This design was run with a modified .lib file in place of the original IHP SG13G2 PDK's. Gate delays, capacitances and power were changed (see the excerpt below), so these are not the results of the original IHP SG13G2. The PDK's .lef, .gds and wire RC files are unchanged.

`config.mk`:
```
export PLATFORM = ihp-sg13g2
export DESIGN_NAME = uart_loader
export DESIGN_NICKNAME = d
export VERILOG_FILES = /design/src/rtl/uart_loader.sv
export SDC_FILE = /design/constraint.sdc
export NUM_CORES = 1
export LEC_CHECK = 0
export BUFFER_PORTS_ARGS = -buffer_cell sg13g2_buf_2
export CELL_PAD_IN_SITES_DETAIL_PLACEMENT = 1
export CELL_PAD_IN_SITES_GLOBAL_PLACEMENT = 2
export CORE_ASPECT_RATIO = 0.9
export CORE_MARGIN = 20
export CORE_UTILIZATION = 39
export DETAILED_ROUTE_END_ITERATION = 8
export LIB_FILES = /design/modified/sg13g2_stdcell_typ_1p20V_25C.lib
export PLACE_DENSITY_LB_ADDON = 0.1
export SYNTH_ARGS = -nofsm -noshare
export SYNTH_HDL_FRONTEND = slang
export SYNTH_SLANG_ARGS = --single-unit
```
`constraint.sdc`:
```
create_clock -name clk -period 3.07 [get_ports clk]
set_input_delay 0.614 -clock clk [delete_from_list [all_inputs] [get_ports clk]]
set_output_delay 0.614 -clock clk [all_outputs]
set_load 0.005 [all_outputs]
```
`src/rtl/uart_loader.sv`:
```
// UART boot loader: deserializes a length-prefixed, XOR-checksummed image from
// uart_in, writes it to memory word by word and releases the core on success.
module uart_loader #(
  parameter int unsigned WAIT_DIV  = 104,
  parameter logic [31:0] BASE_ADDR = 32'h0000_0000,
  parameter int unsigned MAX_WORDS = 4096
) (
  input  logic        clk,
  input  logic        rst_n,
  input  logic        uart_in,
  output logic [31:0] addr,
  output logic        wen,
  output logic [31:0] wdata,
  output logic        core_rst_n,
  output logic        busy,
  output logic        done,
  output logic        err
);

  localparam int unsigned CNT_W   = $clog2(WAIT_DIV + 1);
  localparam int unsigned HALF_M1 = (WAIT_DIV / 2 > 0) ? (WAIT_DIV / 2 - 1) : 0;
  localparam int unsigned FULL_M1 = (WAIT_DIV > 0) ? (WAIT_DIV - 1) : 0;

  localparam logic [1:0] RX_IDLE  = 2'd0;
  localparam logic [1:0] RX_START = 2'd1;
  localparam logic [1:0] RX_DATA  = 2'd2;
  localparam logic [1:0] RX_STOP  = 2'd3;

  localparam logic [2:0] LD_LEN   = 3'd0;
  localparam logic [2:0] LD_DATA  = 3'd1;
  localparam logic [2:0] LD_CSUM  = 3'd2;
  localparam logic [2:0] LD_DONE  = 3'd3;
  localparam logic [2:0] LD_ERROR = 3'd4;

  // sync_q[1] is the synchronized line, sync_q[2] its previous value
  logic [2:0]       sync_q;
  logic [1:0]       rx_state, rx_state_d;
  logic [CNT_W-1:0] rx_cnt, rx_cnt_d;
  logic [2:0]       rx_bit, rx_bit_d;
  logic [7:0]       rx_shift, rx_shift_d;
  logic             byte_valid, byte_valid_d;
  logic             frame_err, frame_err_d;
  logic             rx_in, rx_prev;

  assign rx_in   = sync_q[1];
  assign rx_prev = sync_q[2];

  // RX state register
  always_ff @(posedge clk or negedge rst_n) begin
    if (!rst_n) begin
      sync_q     <= '0;
      rx_state   <= RX_IDLE;
      rx_cnt     <= '0;
      rx_bit     <= '0;
      rx_shift   <= '0;
      byte_valid <= 1'b0;
      frame_err  <= 1'b0;
    end else begin
      sync_q     <= {sync_q[1:0], uart_in};
      rx_state   <= rx_state_d;
      rx_cnt     <= rx_cnt_d;
      rx_bit     <= rx_bit_d;
      rx_shift   <= rx_shift_d;
      byte_valid <= byte_valid_d;
      frame_err  <= frame_err_d;
    end
  end

  // RX next state: mid-bit sampling timed from the start-bit edge
  always_comb begin
    rx_state_d   = rx_state;
    rx_cnt_d     = rx_cnt + CNT_W'(1);
    rx_bit_d     = rx_bit;
    rx_shift_d   = rx_shift;
    byte_valid_d = 1'b0;
    frame_err_d  = 1'b0;
    case (rx_state)
      RX_IDLE: begin
        rx_cnt_d = '0;
        if (rx_prev && !rx_in) rx_state_d = RX_START;
      end
      RX_START: begin
        if (rx_cnt == CNT_W'(HALF_M1)) begin
          rx_cnt_d   = '0;
          rx_bit_d   = '0;
          rx_state_d = rx_in ? RX_IDLE : RX_DATA;
        end
      end
      RX_DATA: begin
        if (rx_cnt == CNT_W'(FULL_M1)) begin
          rx_cnt_d   = '0;
          rx_shift_d = {rx_in, rx_shift[7:1]};
          rx_bit_d   = rx_bit + 3'd1;
          if (rx_bit == 3'd7) rx_state_d = RX_STOP;
        end
      end
      default: begin
        if (rx_cnt == CNT_W'(FULL_M1)) begin
          rx_cnt_d   = '0;
          rx_state_d = RX_IDLE;
          if (rx_in) byte_valid_d = 1'b1;
          else       frame_err_d  = 1'b1;
        end
      end
    endcase
  end

  logic [2:0]  ld_state, ld_state_d;
  logic [1:0]  byte_cnt, byte_cnt_d;
  logic [31:0] len_q, len_d;
  logic [31:0] word_q, word_d;
  logic [31:0] word_idx, word_idx_d;
  logic [7:0]  csum, csum_d;
  logic [31:0] addr_d, wdata_d;
  logic        wen_d, core_rst_n_d, busy_d, done_d, err_d;
  logic [31:0] new_len, new_word;

  assign new_len  = {rx_shift, len_q[31:8]};
  assign new_word = {rx_shift, word_q[31:8]};

  // loader state and output registers
  always_ff @(posedge clk or negedge rst_n) begin
    if (!rst_n) begin
      ld_state   <= LD_LEN;
      byte_cnt   <= '0;
      len_q      <= '0;
      word_q     <= '0;
      word_idx   <= '0;
      csum       <= '0;
      addr       <= '0;
      wdata      <= '0;
      wen        <= 1'b0;
      core_rst_n <= 1'b0;
      busy       <= 1'b0;
      done       <= 1'b0;
      err        <= 1'b0;
    end else begin
      ld_state   <= ld_state_d;
      byte_cnt   <= byte_cnt_d;
      len_q      <= len_d;
      word_q     <= word_d;
      word_idx   <= word_idx_d;
      csum       <= csum_d;
      addr       <= addr_d;
      wdata      <= wdata_d;
      wen        <= wen_d;
      core_rst_n <= core_rst_n_d;
      busy       <= busy_d;
      done       <= done_d;
      err        <= err_d;
    end
  end

  // loader next state; every accepted byte before the checksum feeds the XOR
  always_comb begin
    ld_state_d   = ld_state;
    byte_cnt_d   = byte_cnt;
    len_d        = len_q;
    word_d       = word_q;
    word_idx_d   = word_idx;
    csum_d       = csum;
    addr_d       = addr;
    wdata_d      = wdata;
    wen_d        = 1'b0;
    core_rst_n_d = core_rst_n;
    busy_d       = busy;
    done_d       = done;
    err_d        = err;
    case (ld_state)
      LD_LEN, LD_DATA, LD_CSUM: begin
        if (frame_err) begin
          ld_state_d = LD_ERROR;
          err_d      = 1'b1;
          busy_d     = 1'b0;
        end else if (byte_valid) begin
          busy_d = 1'b1;
          if (ld_state == LD_CSUM) begin
            busy_d = 1'b0;
            if (rx_shift == csum) begin
              ld_state_d   = LD_DONE;
              done_d       = 1'b1;
              core_rst_n_d = 1'b1;
            end else begin
              ld_state_d = LD_ERROR;
              err_d      = 1'b1;
            end
          end else begin
            csum_d     = csum ^ rx_shift;
            byte_cnt_d = byte_cnt + 2'd1;
            if (ld_state == LD_LEN) begin
              len_d = new_len;
              if (byte_cnt == 2'd3) begin
                if (new_len > 32'(MAX_WORDS)) begin
                  ld_state_d = LD_ERROR;
                  err_d      = 1'b1;
                  busy_d     = 1'b0;
                end else if (new_len == 32'd0) begin
                  ld_state_d = LD_CSUM;
                end else begin
                  ld_state_d = LD_DATA;
                end
              end
            end else begin
              word_d = new_word;
              if (byte_cnt == 2'd3) begin
                wen_d      = 1'b1;
                wdata_d    = new_word;
                addr_d     = BASE_ADDR + {word_idx[29:0], 2'b00};
                word_idx_d = word_idx + 32'd1;
                if (word_idx == len_q - 32'd1) ld_state_d = LD_CSUM;
              end
            end
          end
        end
      end
      default: ;
    endcase
  end

endmodule

```
`ihp-sg13g2_excerpts/config.mk`:
```
# Excerpt of ihp-sg13g2/config.mk
# The design's config.mk overrides what is set with ?=.
export DONT_USE_CELLS += \
sg13g2_lgcp_1 \
sg13g2_sighold \
sg13g2_slgcp_1 \
sg13g2_dfrbp_2
export IO_PLACER_V ?= Metal2
export IO_PLACER_H ?= Metal3
export CORE_MARGIN ?= 17.5
export PLACE_DENSITY ?= 0.65
export MIN_ROUTING_LAYER    ?= Metal2
export MAX_ROUTING_LAYER    ?= Metal5
```
`ihp-sg13g2_excerpts/tech.lef`:
```
# Excerpt of ihp-sg13g2/lef/sg13g2_tech.lef
LAYER Metal1
  TYPE ROUTING ;
  DIRECTION HORIZONTAL ;
  PITCH 0.42 ;
  WIDTH 0.16 ;
END Metal1
LAYER Metal2
  TYPE ROUTING ;
  DIRECTION VERTICAL ;
  PITCH 0.48 ;
  WIDTH 0.20 ;
END Metal2
LAYER Metal3
  TYPE ROUTING ;
  DIRECTION HORIZONTAL ;
  PITCH 0.42 ;
  WIDTH 0.20 ;
END Metal3
LAYER Metal4
  TYPE ROUTING ;
  DIRECTION VERTICAL ;
  PITCH 0.48 ;
  WIDTH 0.20 ;
END Metal4
LAYER Metal5
  TYPE ROUTING ;
  DIRECTION HORIZONTAL ;
  PITCH 0.42 ;
  WIDTH 0.20 ;
END Metal5
# Excerpt of ihp-sg13g2/lef/sg13g2_stdcell.lef
SITE CoreSite
  CLASS CORE ;
  SIZE 0.48 BY 3.78 ;
END CoreSite
```
`ihp-sg13g2_excerpts/setRC.tcl`:
```
# Excerpt of ihp-sg13g2/setRC.tcl
# kohm/um and pF/um, for estimates until the routed wires are extracted.
set_layer_rc -layer Metal2 -resistance 2.53519E-03 -capacitance 1.69121E-04
set_layer_rc -layer Metal3 -resistance 1.54329E-03 -capacitance 1.82832E-04
set_layer_rc -layer Metal4 -resistance 6.31424E-04 -capacitance 1.66454E-04
set_layer_rc -layer Metal5 -resistance 6.84051E-04 -capacitance 8.57431E-05
set_wire_rc -signal -resistance 2.07259E-03 -capacitance 1.73072E-04
set_wire_rc -clock -resistance 2.48603E-03 -capacitance 1.44812E-04
```
`ihp-sg13g2_excerpts/modified/cells.lib`:
```
/* modified .lib (not the original values) */
/* Excerpt of the modified library that the flow read. It holds, for a selection of cell families,
   the type with the most total area after synthesis of run 1. Some cells of the worst setup path
   after layout of run 1 are included. Some of that path's arcs have their delay table, with only
   the index points near the path's slews and loads. Where several tables fit an arc's edges, the
   slowest sets its delay; tables that set no delay on this path are left out. Further tables are
   examples, with their first few index points only. Other cells, attributes and tables are omitted.
   */
/* /design/modified/sg13g2_stdcell_typ_1p20V_25C.lib (modified) */
library (sg13g2_stdcell_typ_1p20V_25C) {
  delay_model : table_lookup;
  capacitive_load_unit (1,pf);
  leakage_power_unit : "1pW";
  time_unit : "1ns";
  voltage_unit : "1V";
  input_threshold_pct_fall : 50;
  input_threshold_pct_rise : 50;
  nom_voltage : 1.2;
  output_threshold_pct_fall : 50;
  output_threshold_pct_rise : 50;
  slew_lower_threshold_pct_fall : 20;
  slew_lower_threshold_pct_rise : 20;
  slew_upper_threshold_pct_fall : 80;
  slew_upper_threshold_pct_rise : 80;
  power_lut_template (POWER_7x7ds1) {
    variable_1 : input_transition_time;
    variable_2 : total_output_net_capacitance;
  }
  lu_table_template (TIMING_DELAY_7x7ds1) {
    variable_1 : input_net_transition;
    variable_2 : total_output_net_capacitance;
  }
  power_lut_template (passive_POWER_7x1ds1) {
    variable_1 : input_transition_time;
  }
  cell (sg13g2_a21oi_1) {
    area : 9.072;
    cell_leakage_power : 68.6862;
    pin (Y) {
      direction : "output";
      function : "!((A1*A2)+B1)";
      max_capacitance : 0.3;
      timing () {
        related_pin : "A1";
        timing_sense : negative_unate;
        timing_type : combinational;
        cell_rise (TIMING_DELAY_7x7ds1) {
          index_1 ("0.0186, 0.0966, 0.174");
          index_2 ("0.001, 0.0234");
          values ( \
            "0.0698962, 0.266267", \
            "0.108245, 0.314631", \
            "0.129238, 0.355293" \
          );
        }
      }
    }
    pin (A1) {
      direction : "input";
      capacitance : 0.00409893;
    }
    pin (A2) {
      direction : "input";
      capacitance : 0.00414731;
    }
    pin (B1) {
      direction : "input";
      capacitance : 0.00391447;
    }
  }
  cell (sg13g2_and4_1) {
    area : 14.5152;
    cell_leakage_power : 151.909;
    pin (X) {
      direction : "output";
      function : "(A*B*C*D)";
      max_capacitance : 0.3;
      timing () {
        related_pin : "A";
        timing_sense : positive_unate;
        timing_type : combinational;
        cell_rise (TIMING_DELAY_7x7ds1) {
          index_1 ("0.0186, 0.0966");
          index_2 ("0.001, 0.0234");
          values ( \
            "0.164985, 0.285142", \
            "0.208597, 0.329749" \
          );
        }
      }
    }
    pin (A) {
      direction : "input";
      capacitance : 0.00293851;
    }
    pin (B) {
      direction : "input";
      capacitance : 0.00309478;
    }
    pin (C) {
      direction : "input";
      capacitance : 0.00308908;
    }
    pin (D) {
      direction : "input";
      capacitance : 0.00309895;
    }
  }
  cell (sg13g2_buf_1) {
    area : 7.2576;
    cell_leakage_power : 95.9758;
    pin (X) {
      direction : "output";
      function : "A";
      max_capacitance : 0.3;
      timing () {
        related_pin : "A";
        timing_sense : positive_unate;
        timing_type : combinational;
        cell_fall (TIMING_DELAY_7x7ds1) {
          index_1 ("0.0186, 0.0966, 0.174");
          index_2 ("0.001, 0.0234, 0.039");
          values ( \
            "0.0642919, 0.131627, 0.174184", \
            "0.104287, 0.173406, 0.216044", \
            "0.128614, 0.199426, 0.242197" \
          );
        }
      }
    }
    pin (A) {
      direction : "input";
      capacitance : 0.00242183;
    }
  }
  cell (sg13g2_dfrbpq_1) {
    area : 48.9888;
    cell_leakage_power : 306.31;
    pin (Q) {
      direction : "output";
      function : "IQ";
      max_capacitance : 0.3;
      timing () {
        related_pin : "CLK";
        timing_sense : non_unate;
        timing_type : rising_edge;
        cell_fall (TIMING_DELAY_7x7ds1) {
          index_1 ("0.0186, 0.0966");
          index_2 ("0.001, 0.0234, 0.039");
          values ( \
            "0.151199, 0.204936, 0.238856", \
            "0.188056, 0.241916, 0.275971" \
          );
        }
      }
    }
    pin (CLK) {
      direction : "input";
      capacitance : 0.00276968;
      internal_power () {
        rise_power (passive_POWER_7x1ds1) {
          index_1 ("0.0186, 0.0966, 0.174");
          values ( \
            "0.0109363, 0.0105539, 0.01058" \
          );
        }
      }
    }
    pin (D) {
      direction : "input";
      capacitance : 0.00141962;
    }
    pin (RESET_B) {
      direction : "input";
      capacitance : 0.00508666;
    }
    ff (IQ,IQN) {
      clear : "RESET_B'";
      clocked_on : "CLK";
      next_state : "D";
    }
  }
  cell (sg13g2_inv_1) {
    area : 5.4432;
    cell_leakage_power : 54.1828;
    pin (Y) {
      direction : "output";
      function : "!(A)";
      max_capacitance : 0.3;
      timing () {
        related_pin : "A";
        timing_sense : negative_unate;
        timing_type : combinational;
        cell_rise (TIMING_DELAY_7x7ds1) {
          index_1 ("0.0186, 0.0966");
          index_2 ("0.001, 0.0234");
          values ( \
            "0.0380447, 0.157059", \
            "0.0736918, 0.235651" \
          );
        }
      }
    }
    pin (A) {
      direction : "input";
      capacitance : 0.00306817;
    }
  }
  cell (sg13g2_mux2_1) {
    area : 18.144;
    cell_leakage_power : 152.73;
    pin (X) {
      direction : "output";
      function : "(!S*A0)+(S*A1)";
      max_capacitance : 0.3;
      timing () {
        related_pin : "S";
        timing_sense : negative_unate;
        timing_type : combinational;
        when : "(A0 * !A1)";
        cell_fall (TIMING_DELAY_7x7ds1) {
          index_1 ("0.0186, 0.0966, 0.174");
          index_2 ("0.001, 0.0234, 0.039");
          values ( \
            "0.23286, 0.343869, 0.404562", \
            "0.288947, 0.399835, 0.460733", \
            "0.324687, 0.435377, 0.496526" \
          );
        }
      }
      internal_power () {
        related_pin : "S";
        rise_power (POWER_7x7ds1) {
          index_1 ("0.0186, 0.0966, 0.174");
          index_2 ("0.001, 0.0234");
          values ( \
            "0.00980291, 0.010214", \
            "0.00970426, 0.0100945", \
            "0.00967057, 0.00998431" \
          );
        }
      }
    }
    pin (A0) {
      direction : "input";
      capacitance : 0.00422644;
    }
    pin (A1) {
      direction : "input";
      capacitance : 0.00438461;
    }
    pin (S) {
      direction : "input";
      capacitance : 0.00767647;
    }
  }
  cell (sg13g2_nand2_1) {
    area : 7.2576;
    cell_leakage_power : 65.8089;
    pin (Y) {
      direction : "output";
      function : "!(A*B)";
      max_capacitance : 0.3;
    }
    pin (A) {
      direction : "input";
      capacitance : 0.00323224;
    }
    pin (B) {
      direction : "input";
      capacitance : 0.00333549;
    }
  }
  cell (sg13g2_nand3_1) {
    area : 9.072;
    pin (Y) {
      direction : "output";
      function : "!(A*B*C)";
      max_capacitance : 0.3;
      timing () {
        related_pin : "C";
        timing_sense : negative_unate;
        timing_type : combinational;
        cell_fall (TIMING_DELAY_7x7ds1) {
          index_1 ("0.174, 0.3294");
          index_2 ("0.001, 0.0234, 0.039");
          values ( \
            "0.185794, 0.46534, 0.641406", \
            "0.229243, 0.549498, 0.735706" \
          );
        }
      }
    }
    pin (A) {
      direction : "input";
      capacitance : 0.00322534;
    }
    pin (B) {
      direction : "input";
      capacitance : 0.00337063;
    }
    pin (C) {
      direction : "input";
      capacitance : 0.00333667;
    }
  }
  cell (sg13g2_nor2_1) {
    area : 7.2576;
    cell_leakage_power : 64.6803;
    pin (Y) {
      direction : "output";
      function : "!(A+B)";
      max_capacitance : 0.3;
    }
    pin (A) {
      direction : "input";
      capacitance : 0.00465224;
    }
    pin (B) {
      direction : "input";
      capacitance : 0.00446616;
    }
  }
  cell (sg13g2_nor4_1) {
    area : 10.8864;
    pin (Y) {
      direction : "output";
      function : "!(A+B+C+D)";
      max_capacitance : 0.3;
      timing () {
        related_pin : "C";
        timing_sense : negative_unate;
        timing_type : combinational;
        cell_fall (TIMING_DELAY_7x7ds1) {
          index_1 ("0.0966, 0.174, 0.3294");
          index_2 ("0.001, 0.0234");
          values ( \
            "0.0816747, 0.176415", \
            "0.105236, 0.226364", \
            "0.136448, 0.30206" \
          );
        }
      }
    }
    pin (A) {
      direction : "input";
      capacitance : 0.00456973;
    }
    pin (B) {
      direction : "input";
      capacitance : 0.00459459;
    }
    pin (C) {
      direction : "input";
      capacitance : 0.00454766;
    }
    pin (D) {
      direction : "input";
      capacitance : 0.00433386;
    }
  }
  cell (sg13g2_o21ai_1) {
    area : 9.072;
    cell_leakage_power : 62.0536;
    pin (Y) {
      direction : "output";
      function : "!((A1+A2)*B1)";
      max_capacitance : 0.3;
      timing () {
        related_pin : "A2";
        timing_sense : negative_unate;
        timing_type : combinational;
        cell_rise (TIMING_DELAY_7x7ds1) {
          index_1 ("0.0186, 0.0966, 0.174");
          index_2 ("0.001, 0.0234, 0.039");
          values ( \
            "0.108195, 0.400273, 0.598912", \
            "0.16261, 0.466185, 0.665475", \
            "0.200803, 0.530571, 0.73067" \
          );
        }
      }
    }
    pin (A1) {
      direction : "input";
      capacitance : 0.00451788;
    }
    pin (A2) {
      direction : "input";
      capacitance : 0.0044764;
    }
    pin (B1) {
      direction : "input";
      capacitance : 0.0043009;
    }
  }
  cell (sg13g2_or4_1) {
    area : 14.5152;
    cell_leakage_power : 125.35;
    pin (X) {
      direction : "output";
      function : "(A+B+C+D)";
      max_capacitance : 0.3;
      timing () {
        related_pin : "A";
        timing_sense : positive_unate;
        timing_type : combinational;
        cell_fall (TIMING_DELAY_7x7ds1) {
          index_1 ("0.0186, 0.0966");
          index_2 ("0.001, 0.0234");
          values ( \
            "0.337248, 0.494659", \
            "0.384643, 0.542015" \
          );
        }
      }
    }
    pin (A) {
      direction : "input";
      capacitance : 0.00367475;
    }
    pin (B) {
      direction : "input";
      capacitance : 0.00354595;
    }
    pin (C) {
      direction : "input";
      capacitance : 0.00349943;
    }
    pin (D) {
      direction : "input";
      capacitance : 0.00338285;
    }
  }
  cell (sg13g2_tielo) {
    area : 7.2576;
    cell_leakage_power : 37.6012;
    pin (L_LO) {
      direction : "output";
      function : "0";
    }
  }
  cell (sg13g2_xnor2_1) {
    area : 14.5152;
    cell_leakage_power : 97.3835;
    pin (Y) {
      direction : "output";
      function : "!(A^B)";
      max_capacitance : 0.3;
      timing () {
        related_pin : "A";
        timing_sense : non_unate;
        timing_type : combinational;
        cell_rise (TIMING_DELAY_7x7ds1) {
          index_1 ("0.0186, 0.0966");
          index_2 ("0.001, 0.0234, 0.039");
          values ( \
            "0.0565719, 0.193872, 0.287401", \
            "0.0852153, 0.227326, 0.321234" \
          );
        }
      }
      internal_power () {
        related_pin : "B";
        rise_power (POWER_7x7ds1) {
          index_1 ("0.0186, 0.0966, 0.174");
          index_2 ("0.001, 0.0234");
          values ( \
            "0.00660237, 0.00657493", \
            "0.0063225, 0.00645335", \
            "0.00632713, 0.00646492" \
          );
        }
      }
    }
    pin (A) {
      direction : "input";
      capacitance : 0.0081516;
    }
    pin (B) {
      direction : "input";
      capacitance : 0.00737805;
    }
  }
}
```
# results with the modified .lib
=== Use of the excerpt's cells after synthesis of run 1 ===
{| class="wikitable"
|+ Cells by type
! library cell !! number !! area (um^2)
|-
| dfrbpq_1 || 192 || 9405.8
|-
| mux2_1 || 131 || 2376.9
|-
| xnor2_1 || 66 || 958.0
|-
| buf_1 || 70 || 508.0
|-
| nand2_1 || 42 || 304.8
|-
| nor2_1 || 34 || 246.8
|-
| nand3_1 || 24 || 217.7
|-
| nor4_1 || 15 || 163.3
|-
| o21ai_1 || 18 || 163.3
|-
| a21oi_1 || 15 || 136.1
|-
| or4_1 || 8 || 116.1
|-
| and4_1 || 7 || 101.6
|-
| inv_1 || 18 || 98.0
|-
| tielo || 1 || 7.3
|-
| types not in the excerpt (27) || 162 || 2256.9
|-
| total || 803 || 17060.6
|}

=== Worst setup path after layout of run 1, arc by arc ===
Loads are pin plus wire capacitance. Wire resistance can move a delay away from a plain table lookup.

* Path kind: register -> register
* Launch clock arrival: 0.4728 ns

{| class="wikitable"
|+ Arcs
! library cell !! pins !! transitions !! input wire delay (ns) !! slew at the input (ns) !! fanout !! load (pF) !! arc delay (ns)
|-
| dfrbpq_1 || CLK->Q || rise->fall || 0.0000 || 0.0329 || 2 || 0.0082 || 0.1753
|-
| or4_1 || A->X || fall->fall || 0.0000 || 0.0335 || 3 || 0.0165 || 0.4550
|-
| buf_2 || A->X || fall->fall || 0.0002 || 0.1565 || 3 || 0.0282 || 0.1877
|-
| nor4_2 || B->Y || fall->rise || 0.0002 || 0.0709 || 2 || 0.0105 || 0.2491
|-
| nand3_1 || C->Y || rise->fall || 0.0001 || 0.2195 || 1 || 0.0040 || 0.2379
|-
| buf_1 || A->X || fall->fall || 0.0000 || 0.1359 || 4 || 0.0240 || 0.1881
|-
| nor4_1 || C->Y || fall->rise || 0.0003 || 0.0995 || 1 || 0.0075 || 0.2767
|-
| nor4_1 || C->Y || rise->fall || 0.0001 || 0.2590 || 1 || 0.0085 || 0.1708
|-
| or4_1 || B->X || fall->fall || 0.0002 || 0.1133 || 1 || 0.0066 || 0.4235
|-
| o21ai_1 || A2->Y || fall->rise || 0.0001 || 0.0966 || 1 || 0.0050 || 0.2160
|-
| buf_2 || A->X || rise->rise || 0.0000 || 0.2002 || 2 || 0.0176 || 0.1831
|-
| mux2_1 || S->X || rise->fall || 0.0002 || 0.0631 || 1 || 0.0043 || 0.2811
|}

* Data arrival time: 3.5187 ns
* Required time: 3.4214 ns
* Slack: -0.0974 ns

# results with the modified .lib
==> flow_summary.json, run 1 <==
{
  "outcome": "complete, but fails checks",
  "violations": "max-fanout violations, negative setup slack",
  "hold_path_class": "reg2reg",
  "sw_frac_of_total_pct": 16.7,
  "ys_top_cells_by_area": "sg13g2_dfrbpq_1, sg13g2_mux2_1, sg13g2_xnor2_1",
  "worstSetupPathType": "reg2reg",
  "syn-cell-area_um2": 17100,
  "synth_sequential_area_ratio_pct": 55.1,
  "slew_at_the_pin_closest_to_its_max_slew_limit_ns": 0.477,
  "pwr-share-seq_pct": 64.5,
  "pin_count": 72,
  "cellPowerDensity_nw_per_um2": 275,
  "core_um2": 42400,
  "holdPathStages": 0,
  "area_share_of_the_largest_cell_type_after_synthesis_pct": 55.1,
  "fin_total_pwr_mw": 5.29,
  "finalHoldViolations": 0,
  "number_of_antenna_violations_at_the_first_check_in_global_routing": 0,
  "max-slew-margin-rel_pct": 81.0,
  "critPathRequiredTime_ns": 3.42,
  "critical_path.endpoint_type": "flip-flop",
  "pins_over_their_fanout_limit": 1,
  "antenna_cells_inserted": 0,
  "setup_tns_ns": -0.183,
  "path_clk_slew_ns": 0.04,
  "nets": 979,
  "reg2reg_from": "len_q[10]",
  "clock_latency_late_sink_ns": 0.49,
  "drt-wirelength-per-cell_um": 32.8,
  "antenna_violating_nets_post_route": 0,
  "rows": 51,
  "initial_utilization_pct": 40.3,
  "final_cell_area_um2": 19300,
  "numPortBuffers": 69,
  "num_tap_cells": 0,
  "post-route-drc-count": 0,
  "dr.pass1.iters": 4,
  "die_boundary_height_um": 238,
  "detailed_place_hpwl_mm": 24.3,
  "signal_arrival_time_at_the_worst_endpoint_ns": 3.52,
  "critical_path.startpoint_type": "flip-flop",
  "final_setup_violation_count": 2,
  "maxCapViolations": 0,
  "clkPwrFrac_pct": 33.8,
  "total_leakage_power_nw": 987,
  "timing.final.crit_share_pct": 103,
  "post_synth_inst_count": 803,
  "cts_htree_levels": 5,
  "syn_area_per_cell_um2": 21.2,
  "cts_buffers": 49,
  "drive_above_1_share_pct": 17.5,
  "routed_wl_mm": 31.9,
  "clk_path_buf_depth": 3,
  "die_width_um": 260,
  "timing_max_transition_violations_final": 0,
  "regArea_um2": 9410,
  "grt.total_usage_pct": 6.88,
  "grt_setup_unrepaired": "true",
  "synth_seq_cells": 192,
  "detail_route.iter0.violations": 231,
  "internal-power_mw": 4.41,
  "synth_warnings": 1,
  "reg2reg_to": "ld_state[0]",
  "reg2regPathDepth": 11,
  "pin_count_of_the_biggest_net_entering_global_routing": 17,
  "min-delay-start": "sync_q[0]",
  "grt_pass1_vias": 6956,
  "place.gp.congestion": 0.514,
  "clkSinkCount": 192,
  "final_critical_path_setup_slack_ns": -0.0973,
  "post_cts_hold_buffer_count": 0,
  "comb_power_share_pct": 1.7,
  "fin_worst_hold_slack_ns": 0.192,
  "setup.reg_to_reg.worst_slack_ns": -0.1,
  "critical_path_peak_fanout": 4,
  "grt_pass1_wl_mm": 50.3,
  "syn2layout_area_growth_pct": 12.9,
  "finalClockSkew_ns": 0.0186,
  "hold_end": "sync_q[1]",
  "synth_cell_type_count": 41,
  "switchingPower_uw": 885,
  "cts_tree": "built",
  "vias_per_cell": 6.35,
  "multi_input_area_um2": 6490,
  "fillCellCount": 2684,
  "fp.dieArea_um2": 62100,
  "detailed_route_via_count": 6189,
  "post-route-min-period_ns": 3.17,
  "detailed_place.area_um2": 17600,
  "timing.fmax_ghz": 0.316,
  "clock-root-buffer": "sg13g2_buf_8",
  "grt_overflow": 0,
  "cell_accounting_for_the_most_synthesized_area": "sg13g2_dfrbpq_1",
  "power.ir.vdd_worst_uv": 3770
}
-- stage by stage --
step                instances  setup WS, ns  util [%]
global route              974        -0.294      45.4
global placement          912        -0.102      41.6
finish                    974       -0.0973      45.4
CTS                       968       -0.0827      45.3
detailed placement        912        -0.161      41.6
floorplan                 804       -0.0250         -
-- critical path, cell delays in order (launching register included) --
cell	delay, ns
sg13g2_dfrbpq_1	0.18
sg13g2_or4_1	0.45
sg13g2_buf_2	0.19
sg13g2_nor4_2	0.25
sg13g2_nand3_1	0.24
sg13g2_buf_1	0.19
sg13g2_nor4_1	0.28
sg13g2_nor4_1	0.17
sg13g2_or4_1	0.42
sg13g2_o21ai_1	0.22
sg13g2_buf_2	0.18
sg13g2_mux2_1	0.28
-- worst max-delay path by stage --
stage	start	end	slack, ns
after global routing	len_q[10]	ld_state[0]	-0.29
after detailed placement	len_q[0]	ld_state[0]	-0.16
final	len_q[10]	ld_state[0]	-0.1
after floorplan	len_q[10]	ld_state[0]	-0.02
after CTS	len_q[17]	ld_state[0]	-0.08
after global placement	len_q[0]	ld_state[1]	-0.10
-- metal layers --
metal / up-vias / routed length, um / GRT usage [%]
Metal3: 32 / 14900 / 11.7
Metal5: - / 0 / 0
Metal1: 3241 / - / -
Metal2: 2916 / 16800 / 16.3
Metal4: 0 / 196 / 0
-- state kept, by name, summed over array words and instances, names as in the netlist, 7 cells and up --
name / cells
addr: 30
csum: 8
len_q: 32
rx_cnt: 7
rx_shift: 8
wdata: 32
word_idx: 32
word_q: 24
-- area by class of cell --
type | count | area share, %
clock buffers | 49 | 7.81
inverters | 18 | 0.509
flip-flops and latches | 192 | 48.9
multi-input cells | 497 | 33.7
tie cells | 2 | 0.0754
repair buffers | 216 | 9.07
-- placed cells by master, fill, tap and decap left out, types with 9 or more instances in the layout --
master	Yosys	layout
sg13g2_nand2_1	42	42
sg13g2_nor2_1	34	34
sg13g2_nand4_1	13	13
sg13g2_nor3_1	19	17
sg13g2_xor2_1	21	21
sg13g2_nand3b_1	9	9
sg13g2_dfrbpq_1	192	189
sg13g2_buf_2	4	86
sg13g2_buf_1	70	128
sg13g2_xnor2_1	66	66
sg13g2_a21oi_1	15	14
sg13g2_nor2b_1	9	9
sg13g2_buf_16	6	16
sg13g2_mux2_1	131	131
sg13g2_o21ai_1	18	18
sg13g2_buf_8	8	34
sg13g2_nor4_1	15	13
sg13g2_nand3_1	24	24
sg13g2_nor4_2	7	9
sg13g2_inv_1	18	18
-- cells by family (layout without fill, tap and decap cells) --
family                    count (synthesis)  in the layout  share of synthesized area, %
and+or+nand+nor                         235            235                          13.8
buffers and inverters                   113            283                          7.06
xor gates and xnor gates                 87             87                          7.40
muxes                                   132            132                          14.0
AOI/OAI and AO/OA                        43             43                          2.48
other                                     1              2                        0.0425
DFF                                     192            192                          55.1
-- repair_timing --
action                     in CTS  in global routing
pin swaps                       9                  7
gates cloned                    0                  0
setup buffers                   7                  6
hold endpoints to repair        0                  0
setup endpoints to repair       2                  3
gates resized for setup         2                  7
-- power groups by stage --
| stage | Combinational, mW | Sequential [mW] | Clock (mW) |
|---|---|---|---|
| 2_1_floorplan | 0.0468 | 3.44 | 0 |
| 3_3_place_gp | 0.0879 | 3.45 | 0 |
| 5_1_grt | 0.103 | 3.41 | 1.93 |
| 6_report | 0.0908 | 3.41 | 1.79 |
| 3_5_place_dp | 0.0930 | 3.45 | 0 |
| 4_1_cts | 0.0934 | 3.41 | 1.82 |
-- cells in the mapped netlist, drive strengths merged --
library cell,number
nor3,21
a22oi,5
a21oi,15
xor2,21
or4,10
nor4,22
and3,9
and2,6
a21o,2
dfrbpq,192
or3,5
nor2,36
inv,18
buf,95
nand2b,8
a221oi,3
nand2,43
nand3b,9
o21ai,18
or2,10
nand3,24
xnor2,66
mux2,132
nor2b,9
nand4,13
and4,10
tielo,1
No activity file was read; power rests on OpenSTA's default activity.
==> run 2, diff against run 1 <==
==> config.mk (replaced) <==
export PLATFORM = ihp-sg13g2
export DESIGN_NAME = uart_loader
export DESIGN_NICKNAME = d
export VERILOG_FILES = /design/src/rtl/uart_loader.sv
export SDC_FILE = /design/constraint.sdc
export NUM_CORES = 1
export LEC_CHECK = 0
export BUFFER_PORTS_ARGS = -buffer_cell sg13g2_buf_4
export CORE_ASPECT_RATIO = 0.9
export CORE_MARGIN = 20
export CORE_UTILIZATION = 54
export DETAILED_ROUTE_END_ITERATION = 8
export LIB_FILES = /design/modified/sg13g2_stdcell_typ_1p20V_25C.lib
export PLACE_DENSITY = 0.78
export SYNTH_ARGS = -nofsm -noshare
export SYNTH_HDL_FRONTEND = slang
export SYNTH_SLANG_ARGS = --single-unit
# results with the modified .lib
==> run 2 against run 1 <==
Against the previous run:
- via count up 0.31%
- non-clock buffer count is 35 lower
- core utilization rose by 18 points
- critical path depth is 1 lower
- largest cell class unchanged
- setup slack better by 0.019 ns
- the flow still finishes with violations (max-fanout violations, negative setup slack)
- cell count is 3.6% lower
- sequential cell count did not move
- highest routed layer unchanged
- die area down 24%
==> flow_summary.json, run 2 (synthesis results as in run 1) <==
{
  "grt.total_usage_pct": 8.06,
  "mostFrequentLayoutCell": "sg13g2_dfrbpq_1",
  "fillCellCount": 1399,
  "reg2reg_from": "len_q[10]",
  "most-common-layout-cells": "sg13g2_dfrbpq_1, sg13g2_mux2_1, sg13g2_buf_1",
  "critical_path_peak_fanout": 4,
  "detail_route.iter0.violations": 327,
  "regArea_um2": 9410,
  "clk_path_buf_depth": 3,
  "worstSetupPathType": "reg2reg",
  "place.gp.congestion": 0.511,
  "grt_setup_unrepaired": "true",
  "number_of_antenna_violations_at_the_first_check_in_global_routing": 0,
  "maxCapViolations": 0,
  "nets": 944,
  "final_setup_violation_count": 2,
  "cts_buffers": 49,
  "final_critical_path_setup_slack_ns": -0.0780,
  "timing_max_transition_violations_final": 0,
  "slew_at_the_pin_closest_to_its_max_slew_limit_ns": 0.492,
  "pins_over_their_fanout_limit": 1,
  "dr.pass1.iters": 5,
  "finalClockSkew_ns": 0.0160,
  "fp.dieArea_um2": 47400,
  "violations": "max-fanout violations, negative setup slack",
  "vias_per_cell": 6.61,
  "num_tap_cells": 0,
  "grt_pass1_wl_mm": 44.7,
  "critPathBufInv": 2,
  "clock_latency_late_sink_ns": 0.49,
  "antenna_violating_nets_post_route": 0,
  "critical_path.endpoint_type": "flip-flop",
  "setup_tns_ns": -0.154,
  "drt-wirelength-per-cell_um": 30.0,
  "setup.reg_to_reg.worst_slack_ns": -0.08,
  "reg2reg_to": "ld_state[1]",
  "cellPowerDensity_nw_per_um2": 273,
  "signal_arrival_time_at_the_worst_endpoint_ns": 3.51,
  "finalHoldViolations": 0,
  "worstPathCellList": "or4_1 > buf_8 > nor4_2 > nand3_1 > nor4_1 > nor4_1 > or4_1 > o21ai_1 > buf_2 > mux2_1",
  "timing.fmax_ghz": 0.318,
  "die_boundary_height_um": 209,
  "largest_registers": "len_q x32, wdata x32, word_idx x32",
  "min-delay-start": "sync_q[0]",
  "fin_total_pwr_mw": 5.27,
  "power.ir.vdd_worst_uv": 3800,
  "initial_utilization_pct": 56.1,
  "crit_slowest_cell": "sg13g2_or4_1",
  "die_width_um": 227,
  "holdPathStages": 0,
  "hold_end": "sync_q[1]",
  "clock-root-buffer": "sg13g2_buf_8",
  "pin_count_of_the_biggest_net_entering_global_routing": 17,
  "drive_above_1_share_pct": 16.4,
  "syn2layout_area_growth_pct": 13.4,
  "pin_count": 72,
  "routed_wl_mm": 28.1,
  "critical_path.startpoint_type": "flip-flop",
  "dominant_delay_contributor_by_cell_family_on_the_critical_path": "simple AND/OR/NAND/NOR gates",
  "cts_htree_levels": 5,
  "core_um2": 30400,
  "antenna_cells_inserted": 0,
  "grt_pass1_vias": 6532,
  "rows": 43,
  "total_leakage_power_nw": 567,
  "slowest_delay_ns": 0.47,
  "numPortBuffers": 69,
  "post-route-drc-count": 0,
  "critPathRequiredTime_ns": 3.43,
  "path_clk_slew_ns": 0.04,
  "timing.final.crit_share_pct": 103,
  "grt_overflow": 0,
  "max-slew-margin-rel_pct": 80.4,
  "clkSinkCount": 192,
  "placement.setup.worst_slack_ns": -0.146,
  "multi_input_area_um2": 6470,
  "cts_tree": "built",
  "post-route-min-period_ns": 3.15,
  "hold_path_class": "reg2reg",
  "reg2regPathDepth": 10,
  "outcome": "complete, but fails checks",
  "detailed_place_hpwl_mm": 20.9,
  "detailed_route_via_count": 6208
}
==> run 2: changes by cell type in the layout (fill, tap and decap cells not counted), moves of 3 or more <==
cell,before,now
sg13g2_buf_4,1,69
sg13g2_dfrbpq_1,189,192
sg13g2_dfrbpq_2,3,0
sg13g2_buf_1,128,103
sg13g2_buf_2,86,8
==> run 2: final cells by class <==
type	count	share of cell area, %
Inverter	18	0.507
Clock buffer	49	7.78
Multi-Input combinational cell	497	33.5
Sequential cell	192	48.6
Tie cell	2	0.0751
Timing Repair Buffer	181	9.54
==> run 2: power breakdown <==
part / switching [mW] / total [mW] / internal (mW)
clock network: 0.775 / 1.77 / 0.994
registers: 0.0254 / 3.41 / 3.39
logic: 0.0647 / 0.0906 / 0.0258
total: 0.865 / 5.27 / 4.41
==> run 2: layer usage <==
metal / global-route usage [%] / routed length, um / part of all wire [%]
Metal3: 12.7 / 12400 / 44
Metal4: 0.161 / 765 / 2.7
Metal5: 0 / 0 / 0
Metal2: 20.4 / 15000 / 53
==> run 2: how the worst max path moves through the flow <==
stage | start | end | slack (ns) | cells after the start
2_1_floorplan | len_q[10] | ld_state[0] | -0.02 | 11
3_3_place_gp | len_q[1] | ld_state[1] | -0.05 | 10
3_5_place_dp | len_q[1] | ld_state[1] | -0.15 | 9
4_1_cts | len_q[15] | ld_state[1] | -0.06 | 10
5_1_grt | len_q[15] | ld_state[0] | -0.27 | 10
6_report | len_q[10] | ld_state[1] | -0.08 | 10
==> run 2: through the flow <==
step	std cells	util, %	hold WS (ns)	instance area (um^2)
CTS	939	63.5	0.191	19300
detailed placement	887	58.4	0.182	17800
floorplan	804	-	0.180	17100
global placement	887	58.4	0.182	17800
finish	939	63.6	0.190	19300
global route	939	63.6	0.197	19300
==> run 2: repair_timing <==
action / in CTS / in global routing
endpoints found under the setup margin: 2 / 5
setup buffers: 3 / 0
gates resized for setup: 2 / 2
hold buffers: 0 / 0
pin swaps: 9 / 3
==> run 3, diff against run 2 <==
==> constraint.sdc (replaced) <==
create_clock -name clk -period 3.07 [get_ports clk]
set_input_delay 0.307 -clock clk [delete_from_list [all_inputs] [get_ports clk]]
set_output_delay 0.307 -clock clk [all_outputs]
set_load 0.005 [all_outputs]
# results with the modified .lib
==> run 3 against run 2 <==
Against the previous run:
- the flow still finishes with violations (max-fanout violations, negative setup slack)
- via count is 0.24% lower
- sequential power hardly changed
- clock skew is 0.0045 ns higher
- critical path depth stayed put
- core utilization is 0.45 points higher
- sequential cell count stayed put
- register-to-register slack better by 0.03 ns
- cell count is 1.2% higher
- combinational power is 2.9% lower
- setup slack better by 0.025 ns
- sequential share of layout area is 0.31 points lower
- critical path type unchanged
- largest power group unchanged
- highest routed layer is now Metal5
==> flow_summary.json, run 3 (synthesis results as in run 1) <==
{
  "outcome": "complete, but fails checks",
  "violations": "max-fanout violations, negative setup slack",
  "placement.setup.worst_slack_ns": -0.152,
  "worstSetupPathType": "reg2reg",
  "grt.total_usage_pct": 7.82,
  "timing_max_transition_violations_final": 0,
  "clkSinkCount": 192,
  "place.gp.congestion": 0.530,
  "dr.pass1.iters": 5,
  "antenna_violating_nets_post_route": 0,
  "finalClockSkew_ns": 0.0205,
  "reg2reg_from": "len_q[1]",
  "antenna_cells_inserted": 0,
  "clk_path_buf_depth": 3,
  "post-route-min-period_ns": 3.12,
  "maxCapViolations": 0,
  "numPortBuffers": 69,
  "pin_count": 72,
  "pin_count_of_the_biggest_net_entering_global_routing": 17,
  "number_of_antenna_violations_at_the_first_check_in_global_routing": 0,
  "signal_arrival_time_at_the_worst_endpoint_ns": 3.47,
  "drt-wirelength-per-cell_um": 28.9,
  "placed_instances": 887,
  "path_clk_slew_ns": 0.03,
  "grt_setup_unrepaired": "true",
  "clock_latency_late_sink_ns": 0.49,
  "fp.dieArea_um2": 47400,
  "nets": 955,
  "fillCellCount": 1375,
  "grt_pass1_wl_mm": 44.0,
  "regArea_um2": 9410,
  "critical_path.endpoint_type": "flip-flop",
  "core_um2": 30400,
  "critical_path_peak_fanout": 6,
  "slew_at_the_pin_closest_to_its_max_slew_limit_ns": 0.475,
  "routed_wl_mm": 27.4,
  "hold_path_class": "in2async",
  "num_tap_cells": 0,
  "timing.final.crit_share_pct": 102,
  "syn2layout_area_growth_pct": 14.2,
  "cellPowerDensity_nw_per_um2": 270,
  "crit_slowest_cell": "sg13g2_nor4_2",
  "pins_over_their_fanout_limit": 1,
  "largest_registers": "len_q x32, wdata x32, word_idx x32",
  "setup_tns_ns": -0.0919,
  "final_setup_violation_count": 2,
  "vias_per_cell": 6.52,
  "slowest_delay_ns": 0.43,
  "initial_utilization_pct": 56.1,
  "total_leakage_power_nw": 564,
  "detailed_route_via_count": 6193,
  "cts_htree_levels": 5,
  "fin_total_pwr_mw": 5.25,
  "multi_input_area_um2": 6500,
  "cts_tree": "built",
  "finalHoldViolations": 0,
  "rows": 43,
  "critPathRequiredTime_ns": 3.42,
  "post_layout_nonfiller_instances": 950,
  "die_boundary_height_um": 209,
  "critPathBufInv": 2,
  "mostFrequentLayoutCell": "sg13g2_dfrbpq_1",
  "setup.worst_path.start": "len_q[1]",
  "final_critical_path_setup_slack_ns": -0.0527,
  "most-common-layout-cells": "sg13g2_dfrbpq_1, sg13g2_mux2_1, sg13g2_buf_1",
  "worstPathCellList": "nor4_2 > nand4_1 > buf_2 > or4_1 > o21ai_1 > nor4_2 > or4_1 > o21ai_1 > buf_2 > mux2_1",
  "max-slew-margin-rel_pct": 81.1,
  "grt_overflow": 0,
  "post-route-drc-count": 0,
  "power.ir.vdd_worst_uv": 5450,
  "die_width_um": 227,
  "clock-root-buffer": "sg13g2_buf_8",
  "critical_path.startpoint_type": "flip-flop",
  "timing.fmax_ghz": 0.320,
  "dominant_delay_contributor_by_cell_family_on_the_critical_path": "simple AND/OR/NAND/NOR gates",
  "drive_above_1_share_pct": 17.5,
  "cts_buffers": 49,
  "grt_pass1_vias": 6560,
  "detailed_place_hpwl_mm": 20.5,
  "detail_route.iter0.violations": 353
}
==> run 3: cell count changes in the layout (fill, tap and decap cells not counted), moves of 2 or more <==
| cell | previous run | this run |
|---|---|---|
| sg13g2_buf_1 | 103 | 107 |
| sg13g2_nor4_1 | 13 | 11 |
| sg13g2_buf_2 | 8 | 13 |
| sg13g2_dfrbpq_1 | 192 | 189 |
| sg13g2_dfrbpq_2 | 0 | 3 |
| sg13g2_nor4_2 | 9 | 11 |
==> run 3: report_power, final <==
| part | internal (mW) | switching (mW) | total [mW] |
|---|---|---|---|
| clock | 0.993 | 0.754 | 1.75 |
| combinational | 0.0263 | 0.0616 | 0.0880 |
| sequential | 3.39 | 0.0247 | 3.41 |
==> run 3: final timing paths <==
check / to / slack (ns) / depth (start not counted)
worst max-delay path: ld_state[1] / -0.05 / 10
min in group clk: sync_q[1] / 0.19 / 0
worst min register to register: sync_q[1] / 0.19 / 0
max in group asynchronous: word_q[27] / 1.96 / 5
worst max register to register: ld_state[1] / -0.05 / 10
worst min-delay path: rx_bit[1] / 0.19 / 2
==> run 3: cell type report <==
class / count / area share, %
tie cells: 2 / 0.0745
flip-flops and latches: 192 / 48.3
inverters: 18 / 0.503
clock buffers: 49 / 7.72
repair buffers: 192 / 10.0
multi-input cells: 497 / 33.4
==> run 3: per-layer routing <==
layer	GRT usage, %	vias to the layer above	wire length, um
Metal5	0	-	52
Metal4	0	8	830
Metal1	-	3189	-
Metal3	12.8	144	12100
Metal2	19.3	2852	14500
==> run 3: per-stage QoR <==
step	instance area (um^2)	hold slack (ns)	utilization, %
after floorplan	17100	0.180	-
after global placement	17800	0.182	58.5
after detailed placement	17800	0.185	58.5
after CTS	19300	0.184	63.6
after global routing	19500	0.198	64.0
final	19500	0.191	64.0
==> run 3: timing repair <==
item | 4_1_cts | 5_1_grt
setup buffers | 4 | 9
gates resized for setup | 3 | 10
gates cloned | 0 | 0
pin swaps | 6 | 13
hold buffers | 1 | 0
endpoints found under the setup margin | 2 | 2
hold endpoints to repair | 1 | 0
